### config.mk
export PLATFORM = asap7
export DESIGN_NAME = distortion_pipe_flat
export DESIGN_NICKNAME = d
export VERILOG_FILES = /design/src/rtl/distortion_pipe_if.sv /design/src/rtl/distortion_pipe.sv /design/src/flat_wrapper.sv
export SDC_FILE = /design/constraint.sdc
export NUM_CORES = 2
export LEC_CHECK = 0
export ABC_AREA = 0
export BUFFER_PORTS_ARGS = -buffer_cell BUFx3_ASAP7_75t_R
export CAP_MARGIN = 20
export CORE_MARGIN = 0.75
export CORE_UTILIZATION = 24
export CORNER = WC
export CTS_CLUSTER_DIAMETER = 50
export DETAILED_ROUTE_END_ITERATION = 10
export GPL_TIMING_DRIVEN = 0
export PLACE_DENSITY = 0.43
export SETUP_SLACK_MARGIN = 20.0
export SLEW_MARGIN = 20
export SYNTH_ARGS = -nofsm -noshare
export SYNTH_HDL_FRONTEND = slang
export SYNTH_SLANG_ARGS = --single-unit
### constraint.sdc
# times in ps, capacitances in fF
create_clock -name clk -period 1990 [get_ports clk]
set_clock_uncertainty 20 [all_clocks]
set_input_delay 199 -clock clk [delete_from_list [all_inputs] [get_ports clk]]
set_output_delay 199 -clock clk [all_outputs]
set_load 10 [all_outputs]
### src/rtl/distortion_pipe_if.sv
// Sample/parameter bus for the pipelined stereo distortion stage.
// The master drives samples and per-sample parameters; the slave returns processed pairs.
interface distortion_pipe_if #(
   parameter int unsigned DATA_W = 16,
   parameter int unsigned GAIN_W = 16
);
   logic                     in_valid;
   logic signed [DATA_W-1:0] left_in;
   logic signed [DATA_W-1:0] right_in;
   logic        [GAIN_W-1:0] gain;
   logic        [DATA_W-1:0] threshold;
   logic        [1:0]        mode;
   logic                     out_valid;
   logic signed [DATA_W-1:0] left_out;
   logic signed [DATA_W-1:0] right_out;

   modport master (
      output in_valid, left_in, right_in, gain, threshold, mode,
      input  out_valid, left_out, right_out
   );

   modport slave (
      input  in_valid, left_in, right_in, gain, threshold, mode,
      output out_valid, left_out, right_out
   );
endinterface

### src/rtl/distortion_pipe.sv
// Pipelined stereo distortion: gain, then bypass / hard clip / soft clip, saturated to full scale.
// Fixed 3-cycle latency, one pair per cycle, with a saturating clip counter.
module distortion_pipe #(
   parameter int unsigned DATA_W    = 16,
   parameter int unsigned GAIN_W    = 16,
   parameter int unsigned GAIN_FRAC = 7,
   parameter int unsigned CNT_W     = 16
) (
   input  logic               clk,
   input  logic               reset,
   distortion_pipe_if.slave   bus,
   input  logic               clip_clear,
   output logic [CNT_W-1:0]   clip_count
);

   localparam int unsigned PW = DATA_W + GAIN_W + 1;
   localparam logic signed [PW-1:0] SMAX = $signed((PW'(1) << (DATA_W - 1)) - PW'(1));
   localparam logic signed [PW-1:0] SMIN = ~SMAX;

   // Stage 1: scaled product plus everything the later stages need from this sample
   logic                     s1_valid;
   logic signed [PW-1:0]     s1_p_l, s1_p_r;
   logic signed [DATA_W-1:0] s1_raw_l, s1_raw_r;
   logic        [DATA_W-1:0] s1_thr;
   logic        [1:0]        s1_mode;

   logic signed [PW-1:0] gain_ext, prod_l, prod_r;

   assign gain_ext = $signed(PW'(bus.gain));
   assign prod_l   = PW'(bus.left_in)  * gain_ext;
   assign prod_r   = PW'(bus.right_in) * gain_ext;

   always_ff @(posedge clk or posedge reset) begin
      if (reset) begin
         s1_valid <= 1'b0;
         s1_p_l   <= '0;
         s1_p_r   <= '0;
         s1_raw_l <= '0;
         s1_raw_r <= '0;
         s1_thr   <= '0;
         s1_mode  <= '0;
      end else begin
         s1_valid <= bus.in_valid;
         if (bus.in_valid) begin
            s1_p_l   <= prod_l >>> GAIN_FRAC;
            s1_p_r   <= prod_r >>> GAIN_FRAC;
            s1_raw_l <= bus.left_in;
            s1_raw_r <= bus.right_in;
            s1_thr   <= bus.threshold;
            s1_mode  <= bus.mode;
         end
      end
   end

   // Stage 2: shaping and saturation; mode 3 falls through to hard clip
   function automatic logic signed [DATA_W-1:0] shape(
      input logic signed [PW-1:0] p,
      input logic signed [PW-1:0] tc,
      input logic        [1:0]    m
   );
      logic signed [PW-1:0] mag;
      logic signed [PW-1:0] y;
      mag = p[PW-1] ? -p : p;
      y   = p;
      if (m == 2'd2) begin
         if (mag > tc) begin
            mag = tc + ((mag - tc) >>> 2);
            y   = p[PW-1] ? -mag : mag;
         end
      end else begin
         if (p > tc)       y = tc;
         else if (p < -tc) y = -tc;
      end
      if (y > SMAX)      y = SMAX;
      else if (y < SMIN) y = SMIN;
      return DATA_W'(y);
   endfunction

   logic signed [PW-1:0]     thr_ext, tc;
   logic signed [DATA_W-1:0] shp_l, shp_r;
   logic                     clip_c;

   always_comb begin
      thr_ext = $signed(PW'(s1_thr));
      tc      = (thr_ext > SMAX) ? SMAX : thr_ext;
      shp_l   = shape(s1_p_l, tc, s1_mode);
      shp_r   = shape(s1_p_r, tc, s1_mode);
      clip_c  = (s1_mode != 2'd0) &&
                ((PW'(shp_l) != s1_p_l) || (PW'(shp_r) != s1_p_r));
   end

   logic                     s2_valid;
   logic signed [DATA_W-1:0] s2_l, s2_r;
   logic                     s2_clip;

   always_ff @(posedge clk or posedge reset) begin
      if (reset) begin
         s2_valid <= 1'b0;
         s2_l     <= '0;
         s2_r     <= '0;
         s2_clip  <= 1'b0;
      end else begin
         s2_valid <= s1_valid;
         if (s1_valid) begin
            s2_l    <= (s1_mode == 2'd0) ? s1_raw_l : shp_l;
            s2_r    <= (s1_mode == 2'd0) ? s1_raw_r : shp_r;
            s2_clip <= clip_c;
         end
      end
   end

   // Stage 3: output registers hold their value between pulses
   logic out_clip;

   always_ff @(posedge clk or posedge reset) begin
      if (reset) begin
         bus.out_valid <= 1'b0;
         bus.left_out  <= '0;
         bus.right_out <= '0;
         out_clip      <= 1'b0;
      end else begin
         bus.out_valid <= s2_valid;
         if (s2_valid) begin
            bus.left_out  <= s2_l;
            bus.right_out <= s2_r;
            out_clip      <= s2_clip;
         end
      end
   end

   // Counts on the cycle after each clipped out_valid, so a clear in that cycle wins
   always_ff @(posedge clk or posedge reset) begin
      if (reset) begin
         clip_count <= '0;
      end else if (clip_clear) begin
         clip_count <= '0;
      end else if (bus.out_valid && out_clip && (clip_count != '1)) begin
         clip_count <= clip_count + CNT_W'(1);
      end
   end

endmodule
### src/flat_wrapper.sv
// flat-port wrapper written by rule: the top's interface ports become plain ports
module distortion_pipe_flat 
#(
   parameter int unsigned DATA_W    = 16,
   parameter int unsigned GAIN_W    = 16,
   parameter int unsigned GAIN_FRAC = 7,
   parameter int unsigned CNT_W     = 16
)
  (clk, reset, clip_clear, clip_count, bus_in_valid, bus_left_in, bus_right_in, bus_gain, bus_threshold, bus_mode, bus_out_valid, bus_left_out, bus_right_out);
  distortion_pipe_if #(.DATA_W(DATA_W), .GAIN_W(GAIN_W)) bus_i ();
  input  logic clk;
  input  logic reset;
  input  logic clip_clear;
  output logic [CNT_W-1:0] clip_count;
  input wire logic [$bits(bus_i.in_valid)-1:0] bus_in_valid;
  input wire logic [$bits(bus_i.left_in)-1:0] bus_left_in;
  input wire logic [$bits(bus_i.right_in)-1:0] bus_right_in;
  input wire logic [$bits(bus_i.gain)-1:0] bus_gain;
  input wire logic [$bits(bus_i.threshold)-1:0] bus_threshold;
  input wire logic [$bits(bus_i.mode)-1:0] bus_mode;
  output wire logic [$bits(bus_i.out_valid)-1:0] bus_out_valid;
  output wire logic [$bits(bus_i.left_out)-1:0] bus_left_out;
  output wire logic [$bits(bus_i.right_out)-1:0] bus_right_out;
  assign bus_i.in_valid = bus_in_valid;
  assign bus_i.left_in = bus_left_in;
  assign bus_i.right_in = bus_right_in;
  assign bus_i.gain = bus_gain;
  assign bus_i.threshold = bus_threshold;
  assign bus_i.mode = bus_mode;
  assign bus_out_valid = bus_i.out_valid;
  assign bus_left_out = bus_i.left_out;
  assign bus_right_out = bus_i.right_out;
  distortion_pipe #(.DATA_W(DATA_W), .GAIN_W(GAIN_W), .GAIN_FRAC(GAIN_FRAC), .CNT_W(CNT_W)) u_core (.clk(clk), .reset(reset), .bus(bus_i), .clip_clear(clip_clear), .clip_count(clip_count));
endmodule
# Yosys cells after proc, flatten, opt, wreduce, memory -nomap -nowiden

Cells that the tools add are included.

Reductions and logical operators: 7
$add $sub $neg: 10
Magnitude comparators: 11
Muxes and demuxes: 21
Equal/unequal tests: 4
Multipliers: 2

Operator list:

| cell                    | number |
|---|---|
| $mux W33                | 12 |
| $mux W16                | 9 |
| $neg A33 Y33            | 3 |
| $gt A33 B16 Y1 const B  | 2 |
| $gt A33 B33 Y1          | 2 |
| $lt A26 B33 Y1          | 2 |
| $lt A33 B16 Y1 const B  | 2 |
| $mul A16 B17 Y33        | 2 |
| $neg A26 Y33            | 2 |
| $sub A33 B17 Y33        | 2 |
| $add A17 B31 Y32        | 2 |
| $gt A26 B17 Y1          | 2 |
| $ne A16 B26 Y1          | 2 |
| $add A16 B1 Y16 const B | 1 |
| $gt A16 B15 Y1 const B  | 1 |
| $ne A16 B16 Y1 const B  | 1 |
| $reduce_bool A2 Y1      | 2 |
| $logic_and A1 B1 Y1     | 3 |
| $eq A2 B2 Y1 const B    | 1 |
| $logic_not A2 Y1        | 1 |
| $logic_or A1 B1 Y1      | 1 |

Word-level logic and storage cells: 71
Output and inout bits: 49
Input port bits: 70
Flip-flop bits (word level): 187

# Logic depth before layout (Yosys ltp)

Depth after elaboration: 14
Gate-level depth with buffers: 38
Gate-level depth less buffers: 34

# Least setup slack after synthesis

Ideal clock, no wire load.

Path kind: input-to-reg
Start: input port bus_gain[1]
End: register u_core.s1_p_l[25] (netlist name)
Library setup time: 33.3 ps
Data arrival time: 1934.2 ps
Cell stages on the path: 35
Path buffers: 7
Slack: 2.5 ps
Required time: 1936.7 ps
Cell sequence: BUFx2 -> BUFx2 -> BUFx2 -> BUFx2 -> BUFx2 -> NAND2x1 -> FAx1 -> FAx1 -> XNOR2x2 -> OR3x1 -> BUFx2 -> FAx1 -> INVx1 -> FAx1 -> AO22x1 -> AO21x1 -> AO21x1 -> OA211x2 -> OA211x2 -> OR3x1 -> AO221x1 -> MAJx2 -> MAJx2 -> MAJx2 -> AO32x1 -> AO32x1 -> NAND3x1 -> AND3x1 -> MAJx2 -> NOR2x1 -> AO21x1 -> MAJx2 -> INVx1 -> AO32x1 -> BUFx2

Cells in the longest elaborated chain, start to end: 1

Ends and longest elaborated chain:

| element            | line                  | source |
|---|---|---|
| start: declaration | flat_wrapper.sv:18    | `input wire logic [$bits(bus_i.gain)-1:0] bus_gain;` |
| $mul A16 B17 Y33   | distortion_pipe.sv:30 | `assign prod_l = PW'(bus.left_in) * gain_ext;` |

Every way passes these cells.
A chain may end at the register's enable or synchronous reset.

# Worst setup path in the final report

Start: input port bus_gain[2]
End: register u_core.s1_p_l[25] (netlist name)

Cells in the longest elaborated chain, start to end: 1

Ends and longest elaborated chain:

| element          | line |
|---|---|
| $mul A16 B17 Y33 | distortion_pipe.sv:30 |

Every way passes these cells.

==> out/qor.txt <==
type of the worst setup path - input pin to flip-flop
number of synthesized register bits - 187
Synth Flop Type - DFFASRHQNx1
Cell variety after synth - 50
CP max stage delay - 110 ps
Fill cells - 10987
relative slew slack - 0.221
Critical Path AT - 1964 ps
complex-gate fraction of the synthesized area - 0.209
M2 WL - 7650 um
commonest non-fill, non-tap cell in the layout - INVx1
combinational power share - 0.886
Final min period - 1926 ps
Async S/R FF share, synth - 1.00
CP top delay family - adder cells
drt first pass iters - 5
final setup fails - 0
clock share of power - 0.050
Core Rows - 179
Setup TNS Final - 0 ps
Worst-path clk slew - 21 ps
cells after synthesis - 4799
grt ovf - 0
Finished Layout Cells - 5626
DRC errors left - 0
via count - 44906
Max Cap Viol - 0
placed insts - 5536
CTS Buf Count - 17
Buf/Inv on CP - 6
xor and xnor area share after synthesis - 0.137
H-tree Lvls - 4
synth top area cells - FAx1, DFFASRHQNx1, XNOR2x2
Net Sw Power - 1050 uW
peak supply drop - 3540 uV
Yosys Warn Count - 1
Seq pwr share - 0.064
Sw Share - 0.469
register area share after synthesis - 0.126
Slew Viols, Final - 0
unrepaired setup endpoints after global routing - true
Die W - 50.0 um
Via density - 7.98
final hold vios - 0
wirelength, routed - 19100 um
die area - 2500 um2
Worst EP required - 2029 ps
internal power - 1190 uW
WL/cell - 3.39 um
Cell Area, Synth - 564 um2
area leader, netlist - FAx1
Die Ht - 50.0 um
Clock Sinks - 187
CTS tree - done
simple-gate share of the synthesized area - 0.279
first-pass GRT wire length - 26800 um
outcome - finished, final reports clean
largest family of logic cells by synthesized area - simple AND/OR/NAND/NOR gates
# IOs - 119
Post-DRT Antenna Nets - 0
Nets - 5621
CP dominant cell by count - MAJx2
Pleak - 6.06 uW
vias in the first global route - 39713
Worst path slowest cell - FAx1
wire length on M4 - 1260 um
Area Overhead vs Synth - 8.54%
Clock Latency Late Sink - 110 ps
Root Driver - BUFx16f
Min-Delay Path Class - flip-flop to flip-flop
startpoint types - input pin
adder-cell area share of the yosys netlist - 0.157
post-synth top area share - 0.140
CORE AREA - 2340 um2
fin crit share - 0.968
Slew @ Worst Pin - 249 ps
largest net degree at the start of global routing - 29
Initial DRC Count - 962
GP Congestion - 0.606
CP endpoint kind - flip-flop
post-layout power - 2250 uW
antenna fix cells - 0
most frequent cells in the layout - INVx1, NAND2x1, AND2x2
syn_area_per_cell - 0.117 um2
Crit Path Max Fanout - 10
Power Density - 3670 nW/um2
Max Clk Rate - 519 MHz
overall routing resource usage - 0.0898
Max Root-Sink Buffers - 2
M3 WL - 9780 um
post-DP HPWL - 16200 um
layout cell share with drive strength beyond 1 - 0.402
Initial Util - 0.241
Port Buf Inserts - 96
-- flip-flops by register name, summed over array words and instances (netlist names), 16 cells and up --
signal / cells
u_core.clip_count: 16
u_core.s2_l: 16
u_core.s1_thr: 16
u_core.s2_r: 16
u_core.bus.right_out: 16
u_core.s1_raw_l: 16
u_core.s1_raw_r: 16
u_core.bus.left_out: 16
u_core.s1_p_l: 26
u_core.s1_p_r: 26
-- repair_timing --
action                     CTS  global route
gates cloned                 0             1
setup endpoints to repair   12             8
hold buffers                 0             0
resized for setup            8            55
setup buffers               15            44
pin swaps                   14            26
-- power groups by stage --
stage	clock network [uW]	logic, uW	registers, uW
CTS	115	1990	142
global route	118	2090	144
detailed placement	0	1980	144
floorplan	0	1680	137
global placement	0	1970	145
finish	113	1990	143
-- layer usage --
layer / GRT usage / share of wire
M7: 0 / 0.00047
M6: 0 / 0
M5: 0.0131 / 0.019
M4: 0.0168 / 0.066
M3: 0.192 / 0.51
M2: 0.211 / 0.40
-- cell type report --
type	count	area, um2	share of cell area
Clock buffer	19	7.57	0.0124
Tap cell	448	13.1	0.0214
Tie cell	187	8.18	0.0134
Clock inverter	13	2.68	0.00439
Buffer	320	25.9	0.0423
Multi-Input combinational cell	3666	441	0.721
Inverter	621	27.2	0.0445
Timing Repair Buffer	165	15.1	0.0247
Sequential cell	187	70.9	0.116
-- stage by stage --
| step | hold slack (ps) | area, um2 | setup slack, ps | utilization |
|---|---|---|---|---|
| 2_1_floorplan | 64.2 | 572 | 21.5 | - |
| 3_3_place_gp | 69.8 | 593 | -215 | 0.253 |
| 3_5_place_dp | 70.0 | 595 | -221 | 0.254 |
| 4_1_cts | 70.2 | 607 | 15.4 | 0.259 |
| 5_1_grt | 72.9 | 612 | 14.8 | 0.261 |
| 6_report | 70.0 | 612 | 64.4 | 0.261 |
-- cell families after synthesis --
family / after synthesis
simple gates: 1717
compound gates: 1008
buf+inv: 945
xor+xnor: 481
fa+ha+maj: 460
flops: 187
other cells: 1
-- worst paths after layout --
check                                       from                    end  slack (ps)  depth (start not counted)
max                                  bus_gain[2]      u_core.s1_p_l[25]          64                         35
min reg2reg                u_core.clip_count[15]  u_core.clip_count[15]          70                          1
min in group asynchronous                  reset        u_core.s2_r[12]          87                          2
max in group asynchronous                  reset      u_core.s1_thr[10]        1612                          6
min                        u_core.clip_count[15]  u_core.clip_count[15]          70                          1
max reg2reg                    u_core.s1_thr[15]         u_core.s2_clip          88                         29
-- synthesized netlist by cell type (6+ instances only) --
library cell,instances
AOI21x1,61
OA22x2,14
NOR3x1,23
MAJx2,74
AND5x1,30
OAI21x1,71
DFFASRHQNx1,187
NAND3x1,23
AND3x1,175
OAI22x1,9
OR2x2,130
AO221x1,18
AO211x2,20
BUFx6f,6
OA31x2,12
NOR2x1,146
OA211x2,104
INVx1,621
AO22x1,17
OR4x1,52
NAND2x1,485
BUFx2,306
AO32x1,40
XOR2x2,107
OA21x2,236
OR3x1,117
BUFx3,9
XNOR2x2,374
AO31x2,31
AND4x1,69
AOI22x1,16
OR5x1,18
AO21x1,301
AND2x2,442
AOI221x1,9
FAx1,386
AOI211x1,39
Note: power is estimated with default switching activity, not from simulation.
